[src/rtl/shift_serializer_ctrl.sv]
// shift_serializer_ctrl
// ---------------------
// Serializes one WIDTH-bit parallel word onto a single output line.
// A word is taken over a valid/ready handshake and parallel-loaded into an
// internal shift register. Each bit is then held on sout for BIT_CYCLES
// clocks. When the last bit period ends, done pulses for one cycle and the
// controller returns to idle.
//
// Ports
//   clk        rising-edge clock
//   rst        asynchronous active-low reset
//   din        parallel word, sampled only on the accept edge
//   din_valid  producer has a word available
//   din_ready  controller can accept a word (decoded from state only)
//   abort      synchronous cancel of the current transfer
//   sout       registered serial data out (IDLE_LEVEL when not shifting)
//   busy       registered, high in SHIFT and DONE
//   done       registered one-cycle pulse after the last bit period
//   bit_idx    registered index of the bit currently on sout, 0 otherwise

module shift_serializer_ctrl #(
  parameter int WIDTH      = 8,
  parameter int BIT_CYCLES = 1,
  parameter int MSB_FIRST  = 0,
  parameter bit IDLE_LEVEL = 1'b1
) (
  input  logic                     clk,
  input  logic                     rst,
  input  logic [WIDTH-1:0]         din,
  input  logic                     din_valid,
  output logic                     din_ready,
  input  logic                     abort,
  output logic                     sout,
  output logic                     busy,
  output logic                     done,
  output logic [$clog2(WIDTH)-1:0] bit_idx
);

  localparam int IW = $clog2(WIDTH);
  localparam int DW = (BIT_CYCLES > 1) ? $clog2(BIT_CYCLES) : 1;
  localparam logic [IW-1:0] BIT_LAST = IW'(WIDTH - 1);
  localparam logic [DW-1:0] DIV_LAST = DW'(BIT_CYCLES - 1);

  typedef enum logic [1:0] {
    IDLE,
    SHIFT,
    DONE
  } state_t;

  state_t           state;
  logic [WIDTH-1:0] shreg;
  logic [WIDTH-1:0] shreg_shifted;
  logic [IW-1:0]    bit_cnt;
  logic [DW-1:0]    div_cnt;

  // Returns the bit of a word that leaves the shift register next.
  function automatic logic out_bit(input logic [WIDTH-1:0] w);
    return (MSB_FIRST != 0) ? w[WIDTH-1] : w[0];
  endfunction

  // Shift register contents after one shift step. The vacated position is
  // filled with the idle level so the line never sees stale data.
  always_comb begin
    shreg_shifted = shreg;
    if (MSB_FIRST != 0) begin
      shreg_shifted = {shreg[WIDTH-2:0], IDLE_LEVEL};
    end else begin
      shreg_shifted = {IDLE_LEVEL, shreg[WIDTH-1:1]};
    end
  end

  // The handshake depends on state only, so there is no path from
  // din_valid back to din_ready.
  assign din_ready = (state == IDLE);

  // Main sequencer. The sout and bit_idx registers are loaded with the value
  // that belongs to the next cycle. This way the first data bit is on the
  // line right after the accept edge, and every bit lasts exactly
  // BIT_CYCLES clocks. abort is checked before any other transition.
  always_ff @(posedge clk or negedge rst) begin
    if (!rst) begin
      state   <= IDLE;
      shreg   <= '0;
      bit_cnt <= '0;
      div_cnt <= '0;
      sout    <= IDLE_LEVEL;
      busy    <= 1'b0;
      done    <= 1'b0;
      bit_idx <= '0;
    end else begin
      case (state)
        IDLE: begin
          sout    <= IDLE_LEVEL;
          busy    <= 1'b0;
          done    <= 1'b0;
          bit_idx <= '0;
          if (din_valid && !abort) begin
            shreg   <= din;
            bit_cnt <= '0;
            div_cnt <= '0;
            state   <= SHIFT;
            sout    <= out_bit(din);
            busy    <= 1'b1;
          end
        end

        SHIFT: begin
          if (abort) begin
            state   <= IDLE;
            bit_cnt <= '0;
            div_cnt <= '0;
            sout    <= IDLE_LEVEL;
            busy    <= 1'b0;
            bit_idx <= '0;
          end else if (div_cnt == DIV_LAST) begin
            div_cnt <= '0;
            if (bit_cnt == BIT_LAST) begin
              state   <= DONE;
              bit_cnt <= '0;
              sout    <= IDLE_LEVEL;
              done    <= 1'b1;
              bit_idx <= '0;
            end else begin
              shreg   <= shreg_shifted;
              bit_cnt <= bit_cnt + 1'b1;
              sout    <= out_bit(shreg_shifted);
              bit_idx <= bit_cnt + 1'b1;
            end
          end else begin
            div_cnt <= div_cnt + 1'b1;
          end
        end

        DONE: begin
          state   <= IDLE;
          bit_cnt <= '0;
          div_cnt <= '0;
          sout    <= IDLE_LEVEL;
          busy    <= 1'b0;
          done    <= 1'b0;
          bit_idx <= '0;
        end

        default: begin
          state   <= IDLE;
          bit_cnt <= '0;
          div_cnt <= '0;
          sout    <= IDLE_LEVEL;
          busy    <= 1'b0;
          done    <= 1'b0;
          bit_idx <= '0;
        end
      endcase
    end
  end

endmodule
[config.mk]
export PLATFORM = ihp-sg13g2
export DESIGN_NAME = shift_serializer_ctrl
export DESIGN_NICKNAME = d
export VERILOG_FILES = /design/src/rtl/shift_serializer_ctrl.sv
export SDC_FILE = /design/constraint.sdc
export NUM_CORES = 1
export LEC_CHECK = 0
export ABC_AREA = 1
export BUFFER_PORTS_ARGS = -buffer_cell sg13g2_buf_2
export CAP_MARGIN = 10
export CORE_AREA = 18 18 81 84
export DETAILED_ROUTE_END_ITERATION = 10
export DIE_AREA = 0 0 99 102
export HOLD_SLACK_MARGIN = 0.1
export PLACE_DENSITY = 0.67
export SYNTH_ARGS = -nofsm -noshare
export SYNTH_HDL_FRONTEND = slang
export SYNTH_SLANG_ARGS = --single-unit
[constraint.sdc]
create_clock -name clk -period 0.95 [get_ports clk]
set_clock_uncertainty 0.2 [all_clocks]
set_input_delay 0.0475 -clock clk [delete_from_list [all_inputs] [get_ports clk]]
set_output_delay 0.0475 -clock clk [all_outputs]
set_load 0.1 [all_outputs]
# After elaboration in Yosys (flattened, before gate mapping)
# Cells that the tools add are included.
# totals
ff_bits	20
# op_classes
addsub	2
eq_ne	10
n_mux	32
reduce_logical	8
# op_table
op	count
$mux 8	4
$pmux 8 s2	1
$mux 3	5
$mux 1	13
$ne 2x2->1 const B	5
$mux 2	4
$ne 3x3->1 const B	2
$pmux 1 s2	3
$pmux 3 s2	1
$reduce_and 3->1	2
$reduce_and 5->1	1
$pmux 2 s2	1
$add 3x1->3 const B	1
$eq 3x3->1 const B	1
$eq 2x1->1 const B	1
$logic_not 2->1	1
$ne 2x1->1 const B	1
$reduce_and 2->1	1
$reduce_bool 2->1	1
$add 1x1->1 const B	1
$logic_and 1x1->1	1
$logic_not 1->1	1

# Longest topological paths before layout
# Gate-level depths: netlist (run 1).
# depth
depth_word	5
mapped_depth	7
depth_no_buf	6

# Worst setup path after synthesis (run 1)
# No wires, ideal clock.
# synth_path
path_kind	reg2reg
from	reg state[0]
to	reg shreg[1]
setup_ns	0.118
arrival_ns	0.999
setup_slack_ns	-0.368
stages_incl_launch_ff	7
path_buffers	1
synth_period_minus_slack_ns	1.318
cell_sequence	dfrbpq_1 > nor2_2 > nand3_1 > buf_2 > nand2_2 > nand2_1 > nand2_1
# synth_via
elab_chain_cells	3
word_cells_on_any_way	9
cone_classes	eq/ne: 5; mux: 1; reduce/logical: 3
# synth_lines
element	line_no	source
from (decl)	50	state_t state;
from (signal assigned)	82	state <= IDLE;
from (signal assigned)	101	state <= SHIFT;
from (signal assigned)	109	state <= IDLE;
$logic_not 2->1 *	n/a	
net din_ready	31	output logic din_ready,
$ne 2x1->1 (no source line) or $reduce_bool 2->1 (tied branches)	n/a	
$reduce_and 5->1 (no source line)	n/a	
to (signal assigned)	98	shreg <= din;
to (signal assigned)	124	shreg <= shreg_shifted;
to (decl)	51	logic [WIDTH-1:0] shreg;
# The timed path passes the listed nets; every way through them passes the cells marked *.
# A chain may end at the register's enable or synchronous reset.

# Final worst setup path (run 1)
# layout_path
from	reg state[0]
to	reg bit_cnt[2]
# layout_via
elab_chain_cells	3
word_cells_on_any_way	6
cone_classes	eq/ne: 3; mux: 1; reduce/logical: 2
# layout_lines
element	line_no	source
$eq 2x1->1 or $logic_not 2->1 (tied branches)	91	case (state)
$ne 3x3->1 (no source line) or $ne 2x1->1 (tied branches)	n/a	
$reduce_and 2->1 (no source line)	n/a	
to (signal assigned)	125	bit_cnt <= bit_cnt + 1'b1;
to (decl)	53	logic [IW-1:0] bit_cnt;
# Several ways; a longest one is shown, not always the timed one.

==> results of run 1 <==
## logic make-up (layout without fill, tap and decap cells)
family,after synthesis,after routing,synth area share
AO/OA/AOI/OAI,13,13,0.0780
buffers and inverters,20,79,0.0804
flip-flops,18,18,0.583
AND/OR/NAND/NOR,47,47,0.258
## flip-flops by register name, summed over array words and instances (netlist names)
name	cells
shreg	7
bit_cnt	3
bit_idx	3
state	2
busy	1
done	1
sout	1
## power groups by stage
stage	sequential, mW	clock (mW)	combinational [mW]
CTS	1.25	0.302	0.461
detailed placement	1.27	0	0.364
floorplan	1.30	0	0.214
global placement	1.26	0	0.359
finish	1.25	0.294	0.473
global route	1.26	0.336	0.524
## final timing paths
kind | start | endpoint | slack [ns]
setup / recovery | state[0] | bit_cnt[2] | -0.06
hold / removal | abort | done | -0.11
setup reg to reg | state[0] | bit_cnt[2] | -0.06
hold reg to reg | shreg[1] | shreg[1] | 0.10
max in group asynchronous | rst | bit_idx[2] | 0.12
min in group asynchronous | rst | shreg[4] | 0.22
## area by class of cell
cell class	instances	area, sq um	share of cell area
clock buffer	6	52.6	0.0241
clock inverter	2	10.9	0.00499
multi-input combinational	60	533	0.245
timing repair buffer	53	591	0.271
inverter	18	105	0.0483
sequential	18	887	0.407
## cell usage in the layout, fill, tap and decap left out, types with 2 or more instances in the layout
master and instances:
buf_2 31, nor2_1 3, dlygate4sd3_1 9, nand2_1 23
a21oi_2 2, nor2_2 2, dfrbpq_1 15, buf_8 2
o21ai_1 11, dfrbpq_2 3, nand3_1 11, inv_1 18
nand2_2 4, buf_1 15
## layer usage
metal | GRT usage | share of wire
Metal5 | 0 | 0
Metal4 | 0.00376 | 0.040
Metal3 | 0.0702 | 0.42
Metal2 | 0.112 | 0.54
## cells in the mapped netlist, drive strengths merged
master,number,area (sq um)
buf,2,18.1
dfrbpq,18,882
nand3b,1,12.7
o21ai,11,99.8
nor2,5,39.9
nor2b,1,9.07
nand2b,1,9.07
a21oi,2,18.1
nand2,27,203
nor3,1,16.3
inv,18,103
nand3,11,99.8
## critical path, cell delays in order (launching register included)
cell      delay [ns]
dfrbpq_2        0.22
nor2_2          0.07
buf_2           0.11
o21ai_1         0.11
buf_1           0.10
a21oi_2         0.07
nor2b_2         0.04
## repair_timing
item,4_1_cts,5_1_grt
pin swaps,10,5
endpoints found under the setup margin,13,19
resized for setup,14,6
setup buffers,7,4
hold endpoints to repair,36,18
==> impl_metrics.csv, run 1 <==
group,metric,value,unit
outcome,status,"complete, but fails checks",
outcome,violations,"hold timing, setup timing",
cells_and_area,syn_to_final_growth,44.3,%
cells_and_area,drive_above_1_share,0.318,
clocking,cts.sinks,18,
cells_and_area,stdcell_area,2180,sq um
worst_setup_path,crit_fanout,4,
routing,dr_wl_metal3,1240,um
synthesis,synth_nets,110,
pwr,p_int,1.54,mW
sta,setup_violations,14,
worst_setup_path,startpoint_type,"flip-flop",
global_route,grt_pass1_vias,846,
worst_setup_path,worstSetupPathType,"reg2reg",
die,dieHeight,102,um
routing,drc,0,
global_route,grt_use_total,0.0454,
routing,wl,2940,um
clocking,holdBufCountCts,9,
pwr,clockPowerShare,0.146,
synthesis,synth_warnings,1,
placed_design,dp_cells,131,
pwr,seq_power_share,0.620,
pwr,ir_drop,0.00933,V
synthesis,yosysUniqueCellTypes,15,
synthesis,avgSynthCellArea,15.4,sq um
sta,relSlewSlack,0.914,
clocking,cts_buffer_depth,2,
pwr,p_switching,0.474,mW
run,cap_viol_max_count,0,
die,core,4010,sq um
clocking,path_clk_slew,0.06,ns
pwr,switching_share,0.235,
worst_setup_path,reg2reg_depth,6,
synthesis,ys_seq_elements,18,
placed_design,hpwl,2060,um
die,dieArea,10100,sq um
global_route,antenna_found_initial,0,
placed_design,gp_congestion,0.490,
cells_and_area,fin_cells,157,
sta,drv_fanout,0,
routing,postRouteAntennaNets,0,
placed_design,port_buffers,18,
cells_and_area,fin_util,0.544,
placed_design,pre_cts_ws,-0.0330,ns
synthesis,syn_inst,98,
placed_design,placed_area,1800,sq um
sta,hold_viol_final,4,
worst_setup_path,endpoint_kind,"flip-flop",
die,die_width,99,um
die,taps,0,
routing,metal2Wirelength,1580,um
clocking,tritoncts,"built",
pwr,power.leakage,126,nW
global_route,grt_max_degree,9,
sta,final.setup.tns,-0.407,ns
sta,rsz0062_at_grt,"yes",
die,rows,17,
die,ios,19,
cells_and_area,layout.nets,168,
sta,period_minus_slack,1.01,ns
clocking,h-tree-depth,2,
pwr,pwr-share-comb,0.234,
routing,vias,788,
global_route,grt_pass1_wl,4820,um
worst_setup_path,cp.required,0.83,ns
sta,fin_crit_sh,1.07,
synthesis,syn_area,1510,sq um
synthesis,ys_seq_area_frac,0.583,
sta,max_clock_freq,987,MHz
cells_and_area,antenna_cells,0,
hold_path,hold_path_depth,4,
routing,viasPerCell,5.02,
global_route,grt_overflow,0,
routing,wl_metal4,116,um
clocking,numCtsBuffers,5,
pwr,p_per_area,925,nW/um^2
worst_setup_path,arrival,0.90,ns
pwr,total_power,2.02,mW
die,initial_core_util,0.377,
clocking,clk_latency,0.20,ns
cells_and_area,nFillCells,244,
routing,dr.pass1.iters,4,
clocking,cts_root_buffer,"buf_2",
sta,whs,-0.105,ns
hold_path,hold_class,"in2reg",
routing,first_iter_violations,45,
routing,wl_per_cell,18.7,um
sta,slew_violations,0,
sta,worst_slack,-0.0637,ns
sta,tightest_slew,0.215,ns
Note: power is estimated with default switching activity, not from simulation.
==> run 2, diff against run 1 <==
--- a/config.mk
+++ b/config.mk
@@ -5,14 +5,13 @@
 export SDC_FILE = /design/constraint.sdc
 export NUM_CORES = 1
 export LEC_CHECK = 0
-export ABC_AREA = 1
 export BUFFER_PORTS_ARGS = -buffer_cell sg13g2_buf_2
 export CAP_MARGIN = 10
 export CORE_AREA = 18 18 81 84
 export DETAILED_ROUTE_END_ITERATION = 10
 export DIE_AREA = 0 0 99 102
 export HOLD_SLACK_MARGIN = 0.1
-export PLACE_DENSITY = 0.67
+export PLACE_DENSITY_LB_ADDON = 0.12
 export SYNTH_ARGS = -nofsm -noshare
 export SYNTH_HDL_FRONTEND = slang
 export SYNTH_SLANG_ARGS = --single-unit
==> run 2 against run 1 <==
Effect of this change:
- final cell count fell by 14%
- register-to-register slack got worse by 0.08 ns
- critical path depth did not move
- routed wire length decreased by 2.9%
- largest power group unchanged
- highest routed layer unchanged
- clock power shrank 7.5%
- global-route usage down 0.52 points
- the run still ends with hold timing, setup timing unresolved
==> impl_metrics.csv, run 2 <==
group,metric,value,unit
outcome,status,"complete, but fails checks",
outcome,violations,"hold timing, setup timing",
synthesis,synthFlopType,"dfrbpq_1",
placed_design,port_buffers,18,
cells_and_area,register_area,887,sq um
routing,postRouteAntennaNets,0,
global_route,antenna_found_initial,0,
global_route,grt_max_degree,9,
sta,worst_slack,-0.151,ns
sta,setup_violations,10,
die,ios,19,
sta,period_minus_slack,1.10,ns
clocking,h-tree-depth,2,
cells_and_area,syn_to_final_growth,51.3,%
worst_setup_path,path_buf_inv,4,
hold_path,hold_class,"in2reg",
synthesis,synth_common_cells,"18 x dfrbpq_1, 11 x mux2_1, 11 x nor2_1, 5 x inv_1",
synthesis,yosysUniqueCellTypes,19,
worst_setup_path,endpoint_kind,"flip-flop",
worst_setup_path,slowest_stage,"dlygate4sd3_1",
cells_and_area,layout.nets,147,
sta,tightest_slew,0.218,ns
worst_setup_path,worstSetupPathType,"in2reg",
worst_setup_path,reg2reg_depth,5,
synthesis,yosysTopAreaCellShare,0.591,
pwr,total_power,3.17,mW
sta,drv_fanout,0,
die,core,4010,sq um
cells_and_area,nFillCells,225,
worst_setup_path,cp_top_family,"buffers and inverters",
die,initial_core_util,0.372,
cells_and_area,final_cell_mix,"30 x buf_2, 15 x dfrbpq_1, 12 x buf_1, 11 x mux2_1, 11 x dlygate4sd3_1",
global_route,grt_pass1_vias,734,
pwr,power.leakage,126,nW
global_route,grt_overflow,0,
routing,vias,689,
sta,max_clock_freq,908,MHz
clocking,cts_buffer_depth,2,
clocking,cts.sinks,18,
synthesis,ys_seq_elements,18,
cells_and_area,stdcell_area,2260,sq um
sta,final.setup.tns,-0.965,ns
worst_setup_path,reg2reg_slack,-0.14,ns
synthesis,synth_nets,87,
sta,hold_viol_final,2,
cells_and_area,layout_commonest_cell,"buf_2",
synthesis,synthTopCellsByArea,"dfrbpq_1 59%, mux2_1 13%, nor2_1 5.3%",
worst_setup_path,rr_endpoint,"shreg[1]",
worst_setup_path,slowest_delay,0.45,ns
synthesis,syn_area,1490,sq um
sta,relSlewSlack,0.913,
cells_and_area,drive_above_1_share,0.385,
clocking,clk_latency,0.19,ns
cells_and_area,fin_cells,135,
die,dieArea,10100,sq um
routing,dr.pass1.iters,3,
synthesis,avgSynthCellArea,19.9,sq um
placed_design,pre_cts_ws,-0.134,ns
die,rows,17,
sta,slew_violations,0,
placed_design,dp_cells,110,
worst_setup_path,startpoint_type,"primary input",
clocking,path_clk_slew,0.05,ns
synthesis,synth_warnings,1,
cells_and_area,multiInputGateArea,606,sq um
die,die_width,99,um
hold_path,holdPathEnd,"sout",
cells_and_area,fin_util,0.563,
clocking,cts_root_buffer,"buf_2",
worst_setup_path,arrival,0.98,ns
pwr,ir_drop,0.0148,V
run,cap_viol_max_count,0,
worst_setup_path,crit_path_cell_trace,"buf_2 -> buf_1 -> dlygate4sd3_1 -> a21oi_2 -> buf_8 -> mux2_1",
die,taps,0,
cells_and_area,largestRegisters,"shreg: 7 flops, bit_cnt: 3 flops, bit_idx: 3 flops",
sta,fin_crit_sh,1.16,
routing,first_iter_violations,42,
hold_path,hold_start,"abort",
placed_design,placed_area,1810,sq um
placed_design,gp_congestion,0.455,
placed_design,hpwl,2020,um
die,dieHeight,102,um
clocking,tritoncts,"built",
worst_setup_path,cp.required,0.83,ns
clocking,numCtsBuffers,5,
synthesis,synth_largest_area_cell,"dfrbpq_1",
routing,wl_per_cell,21.1,um
cells_and_area,regMostFlops,"shreg",
synthesis,syn_inst,75,
cells_and_area,largest_reg_flops,7,
hold_path,hold_path_depth,5,
global_route,grt_use_total,0.0402,
worst_setup_path,crit_fanout,7,
worst_setup_path,r2r_start,"state[0]",
pwr,p_per_area,1400,nW/um^2
sta,rsz0062_at_grt,"yes",
routing,viasPerCell,5.10,
sta,whs,-0.0393,ns
synthesis,ys_seq_area_frac,0.591,
global_route,grt_pass1_wl,4310,um
cells_and_area,antenna_cells,0,
routing,drc,0,
synthesis,synth.most_common_cell,"dfrbpq_1",
routing,wl,2850,um
[run 2: cell types whose count changed in the layout (fill, tap and decap cells not counted), moves of 3 or more]
cell | before | now
o21ai_1 | 11 | 2
a22oi_1 | 0 | 4
nand2_1 | 23 | 1
buf_1 | 15 | 12
nor2_1 | 3 | 8
nand3_1 | 11 | 2
inv_1 | 18 | 6
nand2_2 | 4 | 1
buf_8 | 2 | 6
mux2_1 | 0 | 11
[run 2: repair_timing]
action / in CTS / in global routing
hold buffers: 10 / 1
hold endpoints to repair: 33 / 6
gates resized for setup: 8 / 20
setup buffers: 1 / 9
pin swaps: 2 / 9
setup endpoints to repair: 14 / 18
[run 2: worst max path at each step]
stage                         from  slack, ns  endpoint  depth (start not counted)
after floorplan           state[0]      -0.49  shreg[6]                          4
after global placement    state[0]      -0.11  shreg[3]                          5
after detailed placement  state[0]      -0.13  shreg[4]                          5
after CTS                 state[0]      -0.11  shreg[6]                          5
after global routing      state[0]      -0.21  shreg[6]                          5
final                        abort      -0.15  shreg[1]                          6
[run 2: cell type report]
class / count / share of cell area
Clock inverter: 2 / 0.00482
Clock buffer: 5 / 0.0201
Timing Repair Buffer: 55 / 0.301
Sequential cell: 18 / 0.393
Inverter: 5 / 0.0129
Multi-Input combinational cell: 50 / 0.268
[run 2: logic make-up (layout without fill, tap and decap cells)]
logic type / count (synthesis) / after routing / share of synthesized area
XOR/XNOR: 2 / 2 / 0.0194
AND/OR/NAND/NOR: 28 / 28 / 0.159
flip-flops: 18 / 18 / 0.591
multiplexers: 11 / 11 / 0.134
buffers and inverters: 7 / 67 / 0.0279
AO/OA/AOI/OAI: 9 / 9 / 0.0692
[run 2: per-layer routing]
layer / GRT usage / wire length (um)
Metal5: 0 / 0
Metal4: 0 / 42
Metal2: 0.0964 / 1610
Metal3: 0.0669 / 1200
[run 2: power breakdown]
group	internal (mW)	total [mW]	switching, mW
clock	0.111	0.272	0.161
sequential	1.39	1.48	0.0883
combinational	0.785	1.41	0.629
[run 2: tightest hold or removal path, stage by stage]
cell,delay (ns)
buf_2,0.06
nor2b_1,0.04
and2_2,0.10
inv_2,0.03
o21ai_1,0.04
==> run 3, diff against run 2 <==
--- a/config.mk
+++ b/config.mk
@@ -12,6 +12,7 @@
 export DIE_AREA = 0 0 99 102
 export HOLD_SLACK_MARGIN = 0.1
 export PLACE_DENSITY_LB_ADDON = 0.12
+export SETUP_SLACK_MARGIN = 0.05
 export SYNTH_ARGS = -nofsm -noshare
 export SYNTH_HDL_FRONTEND = slang
 export SYNTH_SLANG_ARGS = --single-unit
==> run 3 against run 2 <==
Effect of this change:
- the flow still finishes with violations (hold timing, setup timing)
- utilization rose by 1.2 points
- die area is the same
- combinational power increased by 11%
- register-to-register slack worse by 0.05 ns
- routed wire length decreased by 1.3%
- critical path type is now reg2reg
- largest power group is now combinational logic
==> impl_metrics.csv, run 3 (same netlist as run 2, synthesis figures left out) <==
group,metric,value,unit
outcome,status,"complete, but fails checks",
outcome,violations,"hold timing, setup timing",
global_route,grt_use_total,0.0417,
clocking,cts_root_buffer,"buf_2",
clocking,tritoncts,"built",
worst_setup_path,endpoint_kind,"flip-flop",
worst_setup_path,startpoint_type,"flip-flop",
clocking,clk_latency,0.18,ns
pwr,ir_drop,0.00521,V
worst_setup_path,slowest_stage,"dfrbpq_2",
routing,drc,0,
cells_and_area,layout.nets,149,
clocking,h-tree-depth,2,
sta,fin_crit_sh,1.20,
clocking,holdBufCountCts,9,
placed_design,gp_congestion,0.473,
global_route,grt_pass1_wl,4470,um
routing,vias,700,
clocking,cts.sinks,18,
run,cap_viol_max_count,0,
pwr,power.leakage,125,nW
routing,wl,2810,um
global_route,grt_overflow,0,
placed_design,hpwl,1910,um
worst_setup_path,path_buf_inv,1,
global_route,grt_max_degree,9,
routing,wl_metal4,40,um
routing,metal2Wirelength,1620,um
sta,slew_violations,0,
die,dieHeight,102,um
worst_setup_path,rr_endpoint,"shreg[1]",
routing,postRouteAntennaNets,0,
worst_setup_path,reg2reg_slack,-0.19,ns
pwr,p_per_area,1430,nW/um^2
die,taps,0,
worst_setup_path,crit_fanout,7,
routing,wl_per_cell,20.5,um
hold_path,hold_class,"in2reg",
routing,first_iter_violations,54,
sta,period_minus_slack,1.14,ns
cells_and_area,fin_cells,137,
die,initial_core_util,0.372,
worst_setup_path,cp-startpoint,"state[0]",
global_route,antenna_found_initial,0,
routing,dr.pass1.iters,4,
cells_and_area,final_cell_mix,"30 x buf_2, 15 x dfrbpq_1, 15 x buf_1, 11 x mux2_1, 9 x dlygate4sd3_1",
sta,rsz0062_at_grt,"yes",
cells_and_area,drive_above_1_share,0.394,
die,rows,17,
sta,drv_fanout,0,
cells_and_area,syn_to_final_growth,54.4,%
worst_setup_path,reg2reg_depth,5,
cells_and_area,stdcell_area,2310,sq um
placed_design,dp_cells,108,
worst_setup_path,cp_top_family,"flip-flops",
die,ios,19,
worst_setup_path,r2r_start,"state[0]",
sta,setup_violations,17,
die,dieArea,10100,sq um
die,core,4010,sq um
cells_and_area,antenna_cells,0,
routing,viasPerCell,5.11,
cells_and_area,fin_util,0.575,
cells_and_area,nFillCells,219,
clocking,path_clk_slew,0.06,ns
sta,max_clock_freq,880,MHz
placed_design,placed_area,1810,sq um
sta,final.setup.tns,-1.50,ns
clocking,numCtsBuffers,5,
die,die_width,99,um
clocking,cts_buffer_depth,2,
routing,dr_wl_metal3,1150,um
worst_setup_path,worstSetupPathType,"reg2reg",
sta,worst_slack,-0.186,ns
worst_setup_path,crit_end,"shreg[1]",
cells_and_area,layout_commonest_cell,"buf_2",
global_route,grt_pass1_vias,761,
sta,hold_viol_final,4,
worst_setup_path,cp.depth,5,
placed_design,port_buffers,18,
cells_and_area,largestRegisters,"shreg: 7 flops, bit_cnt: 3 flops, bit_idx: 3 flops",
worst_setup_path,arrival,1.01,ns
sta,relSlewSlack,0.913,
worst_setup_path,crit_path_cell_trace,"nor2b_2 -> a22oi_1 -> a21oi_2 -> buf_8 -> mux2_1",
sta,tightest_slew,0.218,ns
sta,whs,-0.0492,ns
worst_setup_path,cp.required,0.83,ns
cells_and_area,largest_reg_flops,7,
worst_setup_path,slowest_delay,0.22,ns
cells_and_area,regMostFlops,"shreg",
==> run 3: cell types whose count changed in the layout (fill, tap and decap cells not counted) <==
cell,delta
buf_1,+3
buf_16,+1
dlygate4sd3_1,-2
inv_1,+1
inv_2,-1
nor2_1,-1
nor2_2,+1
nor2b_1,+1
nor2b_2,-1
nor3_1,-2
nor3_2,+2
==> run 3: layout make-up <==
type,instances,area (sq um),area share
Clock buffer,5,45.4,0.0197
Timing Repair Buffer,57,715,0.310
Inverter,5,27.2,0.0118
Multi-Input combinational cell,50,621,0.269
Sequential cell,18,887,0.385
Clock inverter,2,10.9,0.00472
==> run 3: timing repair <==
item | CTS | global route
setup buffers | 11 | 9
pin swaps | 9 | 10
endpoints found under the hold margin | 33 | 9
setup endpoints to repair | 17 | 19
resized for setup | 15 | 15
==> run 3: worst register-to-register path, stage delays in order (launching register included) <==
cell and delay (ns):
dfrbpq_2 0.22, nor2b_2 0.13, a22oi_1 0.12, a21oi_2 0.10, buf_8 0.11, mux2_1 0.15
==> run 3: where the power goes <==
| group | total, mW | internal (mW) | switching (mW) |
|---|---|---|---|
| clock network | 0.275 | 0.111 | 0.164 |
| registers | 1.47 | 1.39 | 0.0820 |
| logic | 1.56 | 0.879 | 0.679 |
==> run 3: metrics by stage <==
step	total power, mW	setup WS, ns
2_1_floorplan	2.24	-0.494
3_3_place_gp	2.51	-0.0898
3_5_place_dp	2.52	-0.124
4_1_cts	3.06	-0.111
5_1_grt	3.47	-0.230
6_report	3.30	-0.186
==> run 3: worst min-delay path by stage <==
stage / startpoint / endpoint / slack, ns / depth (start not counted)
after floorplan: din[0] / sout / -0.07 / 1
after global placement: din[0] / sout / -0.004 / 2
after detailed placement: din[0] / sout / -0.005 / 2
after CTS: din_valid / bit_cnt[0] / -0.05 / 4
after global routing: abort / state[1] / -0.06 / 3
final: abort / state[1] / -0.05 / 3
==> run 3: routing by layer <==
layer | share of wire | global-route usage
Metal2 | 0.58 | 0.104
Metal3 | 0.41 | 0.0665
Metal4 | 0.014 | 0
Metal5 | 0 | 0
